## src/rtl/video_frame_capture.sv

```systemverilog
// Single-shot video frame grabber: packs active pixels to RGB332 and writes them at offset + pixel index.
// Define CAPTURE_DECIMATE_EN to capture at 2:1 in both axes (even pixels of even lines only).
module video_frame_capture #(
  parameter int H_ACTIVE       = 640,
  parameter int V_ACTIVE       = 480,
  parameter int ADDR_W         = 24,
  parameter int VS_ACTIVE_HIGH = 1
) (
  input  logic              clk,
  input  logic              reset_n,
  input  logic              arm,
  input  logic [17:0]       offset,
  input  logic              vid_de,
  input  logic              vid_hs,
  input  logic              vid_vs,
  input  logic [23:0]       vid_d,
  output logic              wr_en,
  output logic [ADDR_W-1:0] wr_addr,
  output logic [7:0]        wr_data,
  output logic              busy,
  output logic              done,
  output logic              err_overrun,
  output logic              err_short
);

  localparam int XW = $clog2(H_ACTIVE + 1);
  localparam int YW = $clog2(V_ACTIVE + 1);
  localparam logic [XW-1:0] H_LIM  = XW'(H_ACTIVE);
  localparam logic [YW-1:0] V_LIM  = YW'(V_ACTIVE);
  localparam logic          VS_POL = (VS_ACTIVE_HIGH != 0);
`ifdef CAPTURE_DECIMATE_EN
  localparam logic [ADDR_W-1:0] LINE_STEP = ADDR_W'(H_ACTIVE / 2);
`else
  localparam logic [ADDR_W-1:0] LINE_STEP = ADDR_W'(H_ACTIVE);
`endif

  typedef enum logic [1:0] {
    S_IDLE  = 2'd0,
    S_ARMED = 2'd1,
    S_FRAME = 2'd2,
    S_DONE  = 2'd3
  } state_t;

  state_t state_q, state_d;

  logic              vs_d_q, de_d_q;
  logic [ADDR_W-1:0] base_q, base_d;
  logic [ADDR_W-1:0] line_base_q, line_base_d;
  logic [XW-1:0]     x_q, x_d;
  logic [YW-1:0]     y_q, y_d;
  logic              wr_en_q, wr_en_d;
  logic [ADDR_W-1:0] wr_addr_q, wr_addr_d;
  logic [7:0]        wr_data_q, wr_data_d;
  logic              busy_q, busy_d;
  logic              done_q, done_d;
  logic              err_overrun_q, err_overrun_d;
  logic              err_short_q, err_short_d;

  // Sync is only observed externally; nothing in the capture path depends on it.
  logic unused_hs;
  assign unused_hs = vid_hs;

  function automatic logic [7:0] rgb332(input logic [23:0] d);
    return {d[23:21], d[15:13], d[7:6]};
  endfunction

  logic          vs_now, vs_prev, vs_edge, de_fall;
  logic          pix_ok, pix_over, line_end, last_line, keep_pix;
  logic [XW-1:0] x_inc;
  logic [YW-1:0] y_inc;
  logic [ADDR_W-1:0] pix_addr;

  assign vs_now    = (vid_vs == VS_POL);
  assign vs_prev   = (vs_d_q == VS_POL);
  assign vs_edge   = vs_now & ~vs_prev;
  assign de_fall   = de_d_q & ~vid_de;
  assign x_inc     = x_q + XW'(1);
  assign y_inc     = y_q + YW'(1);
  assign pix_ok    = vid_de && (x_q < H_LIM) && (y_q < V_LIM);
  assign pix_over  = vid_de && (x_q == H_LIM);
  assign line_end  = de_fall && (x_q != '0);
  assign last_line = (y_inc == V_LIM);

`ifdef CAPTURE_DECIMATE_EN
  assign keep_pix = ~x_q[0] & ~y_q[0];
  assign pix_addr = line_base_q + ADDR_W'(x_q >> 1);
`else
  assign keep_pix = 1'b1;
  assign pix_addr = line_base_q + ADDR_W'(x_q);
`endif

  always_ff @(posedge clk) begin
    if (!reset_n) state_q <= S_IDLE;
    else          state_q <= state_d;
  end

  always_comb begin
    state_d = state_q;
    case (state_q)
      S_IDLE:  if (arm) state_d = S_ARMED;
      S_ARMED: if (vs_edge) state_d = S_FRAME;
      S_FRAME: begin
        if (vs_edge && (y_q < V_LIM))   state_d = S_DONE;
        else if (line_end && last_line) state_d = S_DONE;
      end
      S_DONE:  state_d = S_IDLE;
      default: state_d = S_IDLE;
    endcase
  end

  always_comb begin
    base_d        = base_q;
    line_base_d   = line_base_q;
    x_d           = x_q;
    y_d           = y_q;
    wr_en_d       = 1'b0;
    wr_addr_d     = wr_addr_q;
    wr_data_d     = wr_data_q;
    busy_d        = busy_q;
    done_d        = done_q;
    err_overrun_d = err_overrun_q;
    err_short_d   = err_short_q;
    case (state_q)
      S_IDLE: begin
        if (arm) begin
          base_d        = ADDR_W'(offset);
          busy_d        = 1'b1;
          done_d        = 1'b0;
          err_overrun_d = 1'b0;
          err_short_d   = 1'b0;
        end
      end
      S_ARMED: begin
        if (vs_edge) begin
          x_d         = '0;
          y_d         = '0;
          line_base_d = base_q;
        end
      end
      S_FRAME: begin
        // A fresh VS ends the frame even mid-line; what was written stays.
        if (vs_edge && (y_q < V_LIM)) begin
          err_short_d = 1'b1;
        end else if (pix_ok) begin
          x_d = x_inc;
          if (keep_pix) begin
            wr_en_d   = 1'b1;
            wr_addr_d = pix_addr;
            wr_data_d = rgb332(vid_d);
          end
        end else if (pix_over) begin
          err_overrun_d = 1'b1;
        end else if (line_end) begin
          x_d = '0;
          y_d = y_inc;
`ifdef CAPTURE_DECIMATE_EN
          if (!y_q[0]) line_base_d = line_base_q + LINE_STEP;
`else
          line_base_d = line_base_q + LINE_STEP;
`endif
        end
      end
      S_DONE: begin
        busy_d = 1'b0;
        done_d = 1'b1;
      end
      default: ;
    endcase
  end

  always_ff @(posedge clk) begin
    if (!reset_n) begin
      vs_d_q        <= 1'b0;
      de_d_q        <= 1'b0;
      base_q        <= '0;
      line_base_q   <= '0;
      x_q           <= '0;
      y_q           <= '0;
      wr_en_q       <= 1'b0;
      wr_addr_q     <= '0;
      wr_data_q     <= '0;
      busy_q        <= 1'b0;
      done_q        <= 1'b0;
      err_overrun_q <= 1'b0;
      err_short_q   <= 1'b0;
    end else begin
      vs_d_q        <= vid_vs;
      de_d_q        <= vid_de;
      base_q        <= base_d;
      line_base_q   <= line_base_d;
      x_q           <= x_d;
      y_q           <= y_d;
      wr_en_q       <= wr_en_d;
      wr_addr_q     <= wr_addr_d;
      wr_data_q     <= wr_data_d;
      busy_q        <= busy_d;
      done_q        <= done_d;
      err_overrun_q <= err_overrun_d;
      err_short_q   <= err_short_d;
    end
  end

  assign wr_en       = wr_en_q;
  assign wr_addr     = wr_addr_q;
  assign wr_data     = wr_data_q;
  assign busy        = busy_q;
  assign done        = done_q;
  assign err_overrun = err_overrun_q;
  assign err_short   = err_short_q;

endmodule

```

## config.mk

```make
export PLATFORM = asap7
export DESIGN_NAME = video_frame_capture
export DESIGN_NICKNAME = d
export VERILOG_FILES = /design/src/rtl/video_frame_capture.sv
export SDC_FILE = /design/constraint.sdc
export NUM_CORES = 1
export LEC_CHECK = 0
export ABC_CLOCK_PERIOD_IN_PS = 315
export BUFFER_PORTS_ARGS = -buffer_cell BUFx2_ASAP7_75t_R
export CELL_PAD_IN_SITES_DETAIL_PLACEMENT = 1
export CELL_PAD_IN_SITES_GLOBAL_PLACEMENT = 1
export CORE_ASPECT_RATIO = 0.7
export CORE_UTILIZATION = 46
export CORNER = BC
export CTS_CLUSTER_SIZE = 14
export DETAILED_ROUTE_END_ITERATION = 8
export PLACE_DENSITY = 0.89
export SETUP_SLACK_MARGIN = 15.0
export SLEW_MARGIN = 10
export SYNTH_ARGS = -nofsm -noshare
export SYNTH_HDL_FRONTEND = slang
export SYNTH_SLANG_ARGS = --single-unit
export TNS_END_PERCENT = 100
```

## constraint.sdc

```tcl
# times in ps, capacitances in fF
create_clock -name clk -period 315 [get_ports clk]
set_clock_uncertainty 5 [all_clocks]
set_input_delay 15.75 -clock clk [delete_from_list [all_inputs] [get_ports clk]]
set_output_delay 15.75 -clock clk [all_outputs]
set_load 1 [all_outputs]
```

==> summary.md, run 1 <==
| Metric | Value |
|---|---|
| Placed cells | between 700 and 800 |
| HPWL after detailed placement | approximately 1300 um |
| Standard-cell rows | 40 |
| Maximum vdd drop | between 0.003 and 0.004 V |
| Grt total ovfl | 0 |
| Vias/cell | approximately 7.5 |
| Num Clock Sinks | about 100 |
| Main area contributors after synthesis | DFFHQNx1 37%, OA211x2 7.5%, NAND2x1 5.3% |
| Clock root cell | BUFx4 |
| CP Max Fanout | 7 |
| Critical path endpoint category | flip-flop |
| Final net count | 780 |
| Mapped Nets | 682 |
| M3 wire length | between 800 and 900 um |
| H-Tree Depth | 3 |
| Post-CTS Resized | 0 |
| Critical path data arrival time | about 320 ps |
| Drt pass-1 iters | 4 |
| Max Cap Viol | 0 |
| Routed WL per cell | between 2 and 2.5 um |
| GRT Total Usage | 9.232% |
| Area leader, netlist | DFFHQNx1 |
| Syn Inst Count | approximately 630 |
| Max Root-Sink Buffers | 2 |
| Final min period | 283.6 ps |
| Cell Pwr Density | between 10,000 and 15,000 mW/mm2 |
| Combinational share of power | around 15% |
| Async set-reset flop share out of synthesis | 0% |
| Postcts setup bufs | 0 |
| Worst setup path category | reg -> reg |
| Clock power frac | between 30% and 40% |
| First-pass GRT wire length | about 2900 um |
| Initial core utilization | a little under half |
| Status | complete, no violations |
| Diode count | 0 |
| Port buffer count | 67 |
| Syn avg cell area | between 0.1 and 0.15 um2 |
| Sw Ratio | 26.15% |
| Final WL | 1815 um |
| M2 WL | 786 um |
| Slew @ Worst Pin | 111.5 ps |
| Worst min-delay path class | in -> reg |
| Final worst path period share | 90.02% |
| Die Height | about 13 um |
| Setup TNS | 0 ps |
| Fmax | between 3000 and 4000 MHz |
| Sequential share of power | 52.5% |
| Count leader, synth | DFFHQNx1 |
| DR DRC count | 0 |
| M4 Routed Length | about 160 um |
| Post-route insts no fill | between 800 and 900 |
| Main flop type after synthesis | DFFHQNx1 |
| Clock transition at the registers of the reported paths | around 25 ps |
| Relative slew slack | roughly two thirds |
| Util after Layout | 53.82% |
| Post-synthesis sequential area ratio | between 30% and 40% |
| Core ar. | around 170 um2 |
| Final hold vios | 0 |
| Routed Antenna Nets | 0 |
| Synth-to-Final Area Change | 13.15% |
| CP Data Required Time | around 350 ps |
| Area share of the largest cell type after synthesis | 36.59% |
| RSZ-0062 raised after global routing | false |
| Internal Dissipation | 0.7515 mW |
| Fin. max-slew vios | 0 |
| Cell variety after synth | between 40 and 50 |
| Synth Warn # | 1 |
| Vias in the first global route | approximately 5.8k |
| Setup violators final | 0 |
| Mapped Area | around 81 um2 |
| Die Wd | about 18 um |
| CTS Buf Count | 9 |
| Clock latency on the worst-skew pair | approximately 51 ps |
| Largest net degree at the start of global routing | 54 |
| Most frequent cells after synthesis | 102 x DFFHQNx1, 72 x INVx1, 52 x OA211x2 |
| Critical Path Start Type | flip-flop |
| Drt first-iter violations | approximately 160 |
| Leak | 60.56 nW |
| Routed vias | between 6k and 7k |
| Placer congestion estimate | 0.5688 |
| Sw power | ~0.27 mW |
| CTS tree | done |
| #FFs+latches synth | slightly above 100 |
| Layout cell share with drive strength beyond 1 | 43.27% |
| Die area | 234.7 um2 |
| Boundary Pins | 85 |
| CTS Hold Buffers Added | 58 |
## state kept, by name (all words and copies together) (netlist names)
name / flops
line_base_q: 24
vs_d_q: 1
wr_addr: 24
err_overrun: 1
state_q: 2
busy: 1
wr_en: 1
done: 1
base_q: 18
y_q: 9
wr_data: 8
de_d_q: 1
err_short: 1
x_q: 10
## stage by stage
stage / setup WS (ps) / hold slack [ps] / cell area [um2] / total power [mW]
after floorplan: 35.41 / 13.71 / 81.28 / 0.6694
after global placement: 33.02 / 26.64 / 85.66 / 0.6861
after detailed placement: 30.13 / 27.72 / 85.66 / 0.6902
after CTS: 30.98 / 0.6176 / 91.97 / 1.019
after global routing: 21.48 / 0.1098 / 91.97 / 1.041
final: 31.42 / 1.811 / 91.97 / 1.018
## worst paths after layout
check / start / endpoint / slack [ps] / cells after the start
hold reg to reg: wr_addr[15] / wr_addr[15] / 42 / 2
setup / recovery: line_base_q[0] / wr_addr[22] / 31 / 8
setup reg to reg: line_base_q[0] / wr_addr[22] / 31 / 8
hold / removal: offset[8] / base_q[8] / 2 / 4
## placed cells by master (no fill, tap or decap), drive strengths merged, types with 9 or more instances in the layout
master / Yosys / final
NOR2: 13 / 13
AND2: 26 / 26
OR3: 32 / 32
AND3: 28 / 28
AO21: 37 / 37
AOI21: 11 / 11
XNOR2: 17 / 17
XOR2: 11 / 11
OR4: 14 / 14
OAI21: 14 / 14
AND5: 9 / 9
OA211: 52 / 52
BUF: 51 / 150
OR2: 14 / 14
INV: 72 / 75
OA21: 24 / 24
NAND2: 49 / 49
DFFHQN: 102 / 102
## critical path: stages, from the launching register on
cell,delay (ps)
DFFHQNx1,52
NOR2x1,17
FAx1,23
MAJx2,27
OA221x2,31
OR5x1,41
NAND2x1,28
AND5x1,33
AO221x2,17
## logic make-up (layout without fill, tap and decap cells)
kind of cell,count (synthesis),in the layout,share of synthesized area (%)
and+or+nand+nor,206,206,23.86
AOI/OAI and AO/OA,168,168,24.05
buffers and inverters,123,225,8.915
DFF,102,102,36.59
xor gates and xnor gates,28,28,5.525
adders and majority gates,6,6,1.058
## area by class of cell
type | instances | area [um2]
Clock buffer | 12 | 1.823
Clock inverter | 3 | 0.2624
Fill cell | 1189 | 78.91
Inverter | 72 | 3.149
Multi-Input combinational cell | 408 | 44.29
Sequential cell | 102 | 29.74
Tap cell | 80 | 2.333
Timing Repair Buffer | 138 | 10.37
## layer usage
layer / vias to the layer above / track usage [%] / share of wire [%]
M1: 2402 / - / -
M7: - / 0 / 0
M2: 3390 / 23.30 / 43
M4: 24 / 2.519 / 8.7
M6: 0 / 0 / 0
M3: 335 / 17.74 / 47
M5: 0 / 1.421 / 1.0
## power groups by stage
stage	Combinational [mW]	Sequential (mW)	Clock, mW
after floorplan	0.122	0.547	0
after global placement	0.132	0.554	0
after detailed placement	0.136	0.554	0
after CTS	0.152	0.535	0.332
after global routing	0.159	0.536	0.345
final	0.152	0.535	0.330
Note: power is estimated with default switching activity, not from simulation.
==> inputs of run 2 (changes only) <==
--- a/config.mk
+++ b/config.mk
@@ -10,14 +10,15 @@
 export CELL_PAD_IN_SITES_DETAIL_PLACEMENT = 1
 export CELL_PAD_IN_SITES_GLOBAL_PLACEMENT = 1
 export CORE_ASPECT_RATIO = 0.7
-export CORE_UTILIZATION = 46
+export CORE_UTILIZATION = 47
 export CORNER = BC
+export CTS_BUF_LIST = BUFx4_ASAP7_75t_R
 export CTS_CLUSTER_SIZE = 14
 export DETAILED_ROUTE_END_ITERATION = 8
-export PLACE_DENSITY = 0.89
+export PLACE_DENSITY = 0.9
 export SETUP_SLACK_MARGIN = 15.0
 export SLEW_MARGIN = 10
 export SYNTH_ARGS = -nofsm -noshare
 export SYNTH_HDL_FRONTEND = slang
 export SYNTH_SLANG_ARGS = --single-unit
-export TNS_END_PERCENT = 100
+export TNS_END_PERCENT = 10
==> run 2 against run 1 <==
Sequential share of layout area is 0.29 points lower; count of clock-buffer cells in the layout decreased by 3; sequential power about the same; fmax fell by 1.3%; sequential cell count unchanged; via count is essentially flat; largest power group unchanged.
==> summary.md, run 2 (same netlist as run 1, synthesis figures left out) <==
| Metric | Value |
|---|---|
| Worst path bufs/invs | 0 (unchanged) |
| Core ar. | 169.1 um2 (-1.0%) |
| Critical path endpoint category | flip-flop |
| Critical Path Stages | 8 (unchanged) |
| DR DRC count | 0 (unchanged) |
| Final worst path period share | 91.24% (+1.2 points) |
| Worst slack, placed | 27.98 ps (-2.155 ps) |
| Num Clock Sinks | 102 (unchanged) |
| Final net count | 792 (+1.5%) |
| Post-route cell area | 92.80 um2 (+0.90%) |
| Clock latency on the worst-skew pair | 51 ps (about the same) |
| Vias in the first global route | 5,707 (-1.3%) |
| Most common cell after layout, fill and taps aside | BUFx2 |
| Setup crit end | wr_addr[14] |
| CP delay by family, top | simple AND/OR/NAND/NOR gates |
| Drt pass-1 iters | 4 (unchanged) |
| RSZ-0062 raised after global routing | false |
| M3 wire length | 834 um (-2.1%) |
| Util after Layout | 54.87% (+1.0 points) |
| Synth-to-Final Area Change | 14.17% |
| HPWL after detailed placement | 1288 um (-0.72%) |
| Setup ws final | 27.60 ps (-3.824 ps) |
| Worst setup path category | reg -> reg |
| Setup violators final | 0 (unchanged) |
| Crit path from | line_base_q[0] |
| Leak | 60.77 nW (+0.35%) |
| Cell Pwr Density | 10,400 mW/mm2 (-6.0%) |
| Die Wd | 17.72 um (-0.95%) |
| CTS tree | done |
| GRT Total Usage | 9.658% (+0.43 points) |
| Boundary Pins | 85 (unchanged) |
| Diode count | 0 (unchanged) |
| M4 Routed Length | 152 um (-3.2%) |
| Fin. max-slew vios | 0 (unchanged) |
| Die area | 230.4 um2 (-1.8%) |
| Final hold vios | 0 (unchanged) |
| Drt first-iter violations | 184 (+13%) |
| H-Tree Depth | 3 (unchanged) |
| Die Height | 13.00 um (-0.91%) |
| Critical path data arrival time | 324 ps (+3 ps) |
| Worst min-delay path class | in -> reg |
| Setup TNS | 0 ps (unchanged) |
| Routed vias | 6,146 (-0.081%) |
| M2 WL | 824 um (+4.8%) |
| Largest net degree at the start of global routing | 41 (-24%) |
| CTS Buf Count | 9 (unchanged) |
| Grt total ovfl | 0 (unchanged) |
| Post-CTS Resized | 0 (unchanged) |
| Port buffer count | 67 (unchanged) |
| Max Root-Sink Buffers | 2 (unchanged) |
| Max stage delay on crit path | 52 ps (about the same) |
| Final WL | 1829 um (+0.77%) |
| Reg2Reg Setup Slack | 28 ps (-4 ps) |
| Critical Path Start Type | flip-flop |
| First-pass GRT wire length | 2918 um (+1.0%) |
| Slowest CP cell | DFFHQNx1 |
| Clock transition at the registers of the reported paths | 25 ps (about the same) |
| Final min period | 287.4 ps (+3.824 ps) |
| Fmax | 3479 MHz (-1.3%) |
| Routed WL per cell | 2.209 um (-0.81%) |
| Layout cell share with drive strength beyond 1 | 44.25% (+0.99 points) |
| CP Cell Sequence | NOR2x1 -> FAx1 -> MAJx2 -> OA221x2 -> OR5x1 -> NAND2x1 -> AND5x1 -> AO221x2 |
| Routed Antenna Nets | 0 (unchanged) |
| Clock root cell | BUFx4 |
| Standard-cell rows | 40 (unchanged) |
| Worst Reg2Reg Path Length in Cells | 8 (unchanged) |
| Postcts setup bufs | 0 (unchanged) |
| Relative slew slack | 67.59% (+2.4 points) |
| CP Max Fanout | 7 (unchanged) |
| Reg-to-Reg End | wr_addr[14] |
| Vias/cell | 7.423 (-1.7%) |
| CP Data Required Time | 352 ps (about the same) |
| Placer congestion estimate | 0.5401 (-5.0%) |
| Max Cap Viol | 0 (unchanged) |
| CTS Hold Buffers Added | 58 (unchanged) |
| Maximum vdd drop | 0.004085 V (+3.9%) |
| Slew @ Worst Pin | 103.7 ps (-7.749 ps) |
| Status | complete, no violations |
| FF-to-FF Start | line_base_q[0] |
| Most frequent cells in the layout | 132 x BUFx2, 102 x DFFHQNx1, 72 x INVx1 |
| Placed cell areas | 86.04 um2 (+0.44%) |
| WHS | 2.317 ps (+0.5062 ps) |
| Initial core utilization | 48.06% (+0.49 points) |
run 2: cell types whose count changed in the layout (fill, tap and decap cells not counted):
cell,previous run,this run
INVx4,0,2
CKINVDCx6p67,0,1
BUFx3,11,17
CKINVDCx5p33,0,1
BUFx24,1,0
BUFx6f,2,1
BUFx12,2,0
BUFx2,125,132
run 2: worst min-delay path, cell delays in order:
cell and delay [ps]:
BUFx2 10, BUFx2 12, BUFx2 12, OA211x2 21
run 2: cell type report:
type / instances / area (um2)
inverter: 72 / 3.149
sequential: 102 / 29.74
timing repair buffer: 150 / 11.26
clock buffer: 9 / 0.9185
multi-input combinational: 408 / 44.29
clock inverter: 7 / 1.108
tap: 80 / 2.333
fill: 1196 / 76.33
run 2: through the flow:
stage,cells,power [mW]
detailed placement,747,0.6903
global route,828,0.9882
floorplan,633,0.6694
finish,828,0.9654
global placement,747,0.6870
CTS,821,0.9636
run 2: worst min path at each step:
stage | slack (ps) | start | cells past startpoint | to
detailed placement | 27 | vid_vs | 2 | vs_d_q
floorplan | 14 | vid_de | 1 | de_d_q
global route | 0.05 | offset[6] | 4 | base_q[6]
finish | 2 | offset[16] | 4 | base_q[16]
global placement | 27 | vid_vs | 2 | vs_d_q
CTS | 0.01 | vid_de | 4 | de_d_q
run 2: power by group:
group | internal, mW | total (mW) | switching, mW | leakage, nW
sequential | 0.513 | 0.535 | 0.0218 | 16.7
combinational | 0.0796 | 0.154 | 0.0748 | 42.8
clock | 0.0870 | 0.276 | 0.189 | 1.22
run 2: per-layer routing:
layer / up-vias / share of wire, % / track usage, %
M1: 2427 / - / -
M2: 3399 / 45 / 25.10
M3: 304 / 46 / 17.81
M4: 16 / 8.3 / 2.679
M5: 0 / 0.93 / 1.472
M6: 0 / 0 / 0
M7: - / 0 / 0
==> inputs of run 3 (changes only) <==
--- a/config.mk
+++ b/config.mk
@@ -7,15 +7,13 @@
 export LEC_CHECK = 0
 export ABC_CLOCK_PERIOD_IN_PS = 315
 export BUFFER_PORTS_ARGS = -buffer_cell BUFx2_ASAP7_75t_R
-export CELL_PAD_IN_SITES_DETAIL_PLACEMENT = 1
-export CELL_PAD_IN_SITES_GLOBAL_PLACEMENT = 1
 export CORE_ASPECT_RATIO = 0.7
-export CORE_UTILIZATION = 47
+export CORE_UTILIZATION = 50
 export CORNER = BC
 export CTS_BUF_LIST = BUFx4_ASAP7_75t_R
 export CTS_CLUSTER_SIZE = 14
 export DETAILED_ROUTE_END_ITERATION = 8
-export PLACE_DENSITY = 0.9
+export PLACE_DENSITY = 0.79
 export SETUP_SLACK_MARGIN = 15.0
 export SLEW_MARGIN = 10
 export SYNTH_ARGS = -nofsm -noshare
==> run 3 against run 2 <==
Combinational power hardly changed; sequential share of layout area grew 0.37 points; final cell count shrank 1.4%.
==> summary.md, run 3 (same netlist as run 1, synthesis figures left out) <==
| Metric | Value |
|---|---|
| Status | complete, no violations |
| Worst min-delay path class | in -> reg |
| Critical Path Start Type | flip-flop |
| Boundary Pins | 85 (unchanged) |
| Vias in the first global route | 5,405 (-5.3%) |
| Diode count | 0 (unchanged) |
| Util after Layout | 57.42% (+2.6 points) |
| Critical path endpoint category | flip-flop |
| Layout cell share with drive strength beyond 1 | 43.50% (-0.76 points) |
| Worst hold start | offset[1] |
| Maximum vdd drop | 0.003565 V (-13%) |
| Final net count | 783 (-1.1%) |
| RSZ-0062 raised after global routing | false |
| Die area | 218.4 um2 (-5.2%) |
| CP delay by family, top | compound AO/OA/AOI/OAI gates |
| CP Data Required Time | 359 ps (+7 ps) |
| Placer congestion estimate | 0.5595 (+3.6%) |
| Slew @ Worst Pin | 120.2 ps (+16.53 ps) |
| Routed Antenna Nets | 0 (unchanged) |
| CTS tree | done |
| Fmax | 3509 MHz (+0.85%) |
| Final hold vios | 0 (unchanged) |
| Critical Path Stages | 6 (-2) |
| Initial core utilization | 50.87% (+2.8 points) |
| Port buffer count | 67 (unchanged) |
| Routed vias | 5,987 (-2.6%) |
| Drt first-iter violations | 265 (+44%) |
| FF-to-FF Start | state_q[0] |
| CP Cell Sequence | INVx1 -> AO211x2 -> AO32x1 -> OR2x2 -> OR3x1 -> OA211x2 |
| Die Height | 12.67 um (-2.6%) |
| Vias/cell | 7.337 (-1.2%) |
| Post-route cell area | 91.75 um2 (-1.1%) |
| Clock latency on the worst-skew pair | 51 ps (about the same) |
| Max Cap Viol | 0 (unchanged) |
| Final WL | 1591 um (-13%) |
| Grt total ovfl | 0 (unchanged) |
| Reg2Reg Setup Slack | 30 ps (+2 ps) |
| HPWL after detailed placement | 1128 um (-12%) |
| Standard-cell rows | 39 (-2.5%) |
| M3 wire length | 671 um (-20%) |
| Num Clock Sinks | 102 (unchanged) |
| Leak | 60.04 nW (-1.2%) |
| CP Max Fanout | 27 (+20) |
| CTS Buf Count | 9 (unchanged) |
| Routed WL per cell | 1.950 um (-12%) |
| Core ar. | 159.8 um2 (-5.5%) |
| Worst path bufs/invs | 1 (+1) |
| Crit path from | state_q[0] |
| Most frequent cells in the layout | 127 x BUFx2, 102 x DFFHQNx1, 72 x INVx1 |
| M4 Routed Length | 179 um (+18%) |
| M2 WL | 723 um (-12%) |
| Reg-to-Reg End | line_base_q[13] |
| Fill cell count | 757 (-37%) |
| Critical path data arrival time | 329 ps (+5 ps) |
| Die Wd | 17.24 um (-2.7%) |
| Placed cell areas | 85.69 um2 (-0.41%) |
| Multi-input gate area | 44.29 um2 (unchanged) |
| Relative slew slack | 62.42% (-5.2 points) |
| Worst setup path category | reg -> reg |
| Slowest CP cell | DFFHQNx1 |
| Max stage delay on crit path | 64 ps (+12 ps) |
| Largest net degree at the start of global routing | 63 (+54%) |
| Final min period | 285.0 ps (-2.427 ps) |
| Postcts setup bufs | 0 (unchanged) |
| DR DRC count | 0 (unchanged) |
| Cell Pwr Density | 10,310 mW/mm2 (-0.92%) |
| Worst Reg2Reg Path Length in Cells | 6 (-2) |
| Setup ws final | 30.03 ps (+2.427 ps) |
| Setup TNS | 0 ps (unchanged) |
| Clock transition at the registers of the reported paths | 24 ps (about the same) |
| Fin. max-slew vios | 0 (unchanged) |
| H-Tree Depth | 3 (unchanged) |
| Worst slack, placed | 32.15 ps (+4.169 ps) |
| Setup crit end | line_base_q[13] |
| Drt pass-1 iters | 4 (unchanged) |
| Synth-to-Final Area Change | 12.88% |
| Most common cell after layout, fill and taps aside | BUFx2 |
| Clock root cell | BUFx4 |
| FF/Latch Area | 29.74 um2 (unchanged) |
| Max Root-Sink Buffers | 2 (unchanged) |
| GRT Total Usage | 8.870% (-0.79 points) |
| First-pass GRT wire length | 2611 um (-11%) |
| Final worst path period share | 90.47% (-0.77 points) |
| Setup violators final | 0 (unchanged) |
run 3: changes by cell type in the layout (fill, tap and decap cells not counted):
cell	change
CKINVDCx6p67	-1
BUFx6f	+1
INVx4	-2
BUFx3	-5
INVx3	+1
INVx6	+1
BUFx2	-5
run 3: stage by stage:
step | power, mW | std cells | hold slack, ps
finish | 0.9457 | 816 | 1.338
global route | 0.9693 | 816 | 0.1812
CTS | 0.9467 | 814 | 0.8765
detailed placement | 0.6887 | 741 | 26.90
floorplan | 0.6694 | 633 | 13.71
global placement | 0.6864 | 741 | 26.71
run 3: worst min-delay path by stage:
stage            endpoint  slack, ps  cells past startpoint
6_report        base_q[1]          1                      4
5_1_grt         base_q[3]        0.2                      4
4_1_cts        base_q[16]        0.9                      4
3_5_place_dp       vs_d_q         27                      2
3_3_place_gp       vs_d_q         27                      2
2_1_floorplan      de_d_q         14                      1
run 3: report_power, final:
part	internal, mW	switching (mW)	total [mW]
logic	0.0787	0.0730	0.152
registers	0.513	0.0211	0.535
clock network	0.0834	0.176	0.259
run 3: layer usage:
layer  GRT usage [%]  share of wire, %  up-vias
M7                 0                 0        -
M6                 0                 0        0
M5             1.381               1.1        0
M4             2.986                11       19
M3             15.15                42      371
M2             24.12                45     3189
M1                 -                 -     2408
run 3: cell type report:
| type | instances | share of cell area (%) |
|---|---|---|
| multi-input combinational | 408 | 48.28 |
| tap | 78 | 2.479 |
| inverter | 72 | 3.432 |
| clock inverter | 6 | 0.8422 |
| timing repair buffer | 141 | 11.55 |
| sequential | 102 | 32.42 |
| clock buffer | 9 | 1.001 |
run 3: worst min-delay path: stages:
cell and delay [ps]:
BUFx2 10, BUFx2 12, BUFx2 12, OA211x2 21
run 3: timing repair:
| item | 4_1_cts | 5_1_grt |
|---|---|---|
| hold endpoints to repair | 31 | 2 |
| hold buffers | 58 | 2 |
| gates resized for setup | 0 | 0 |
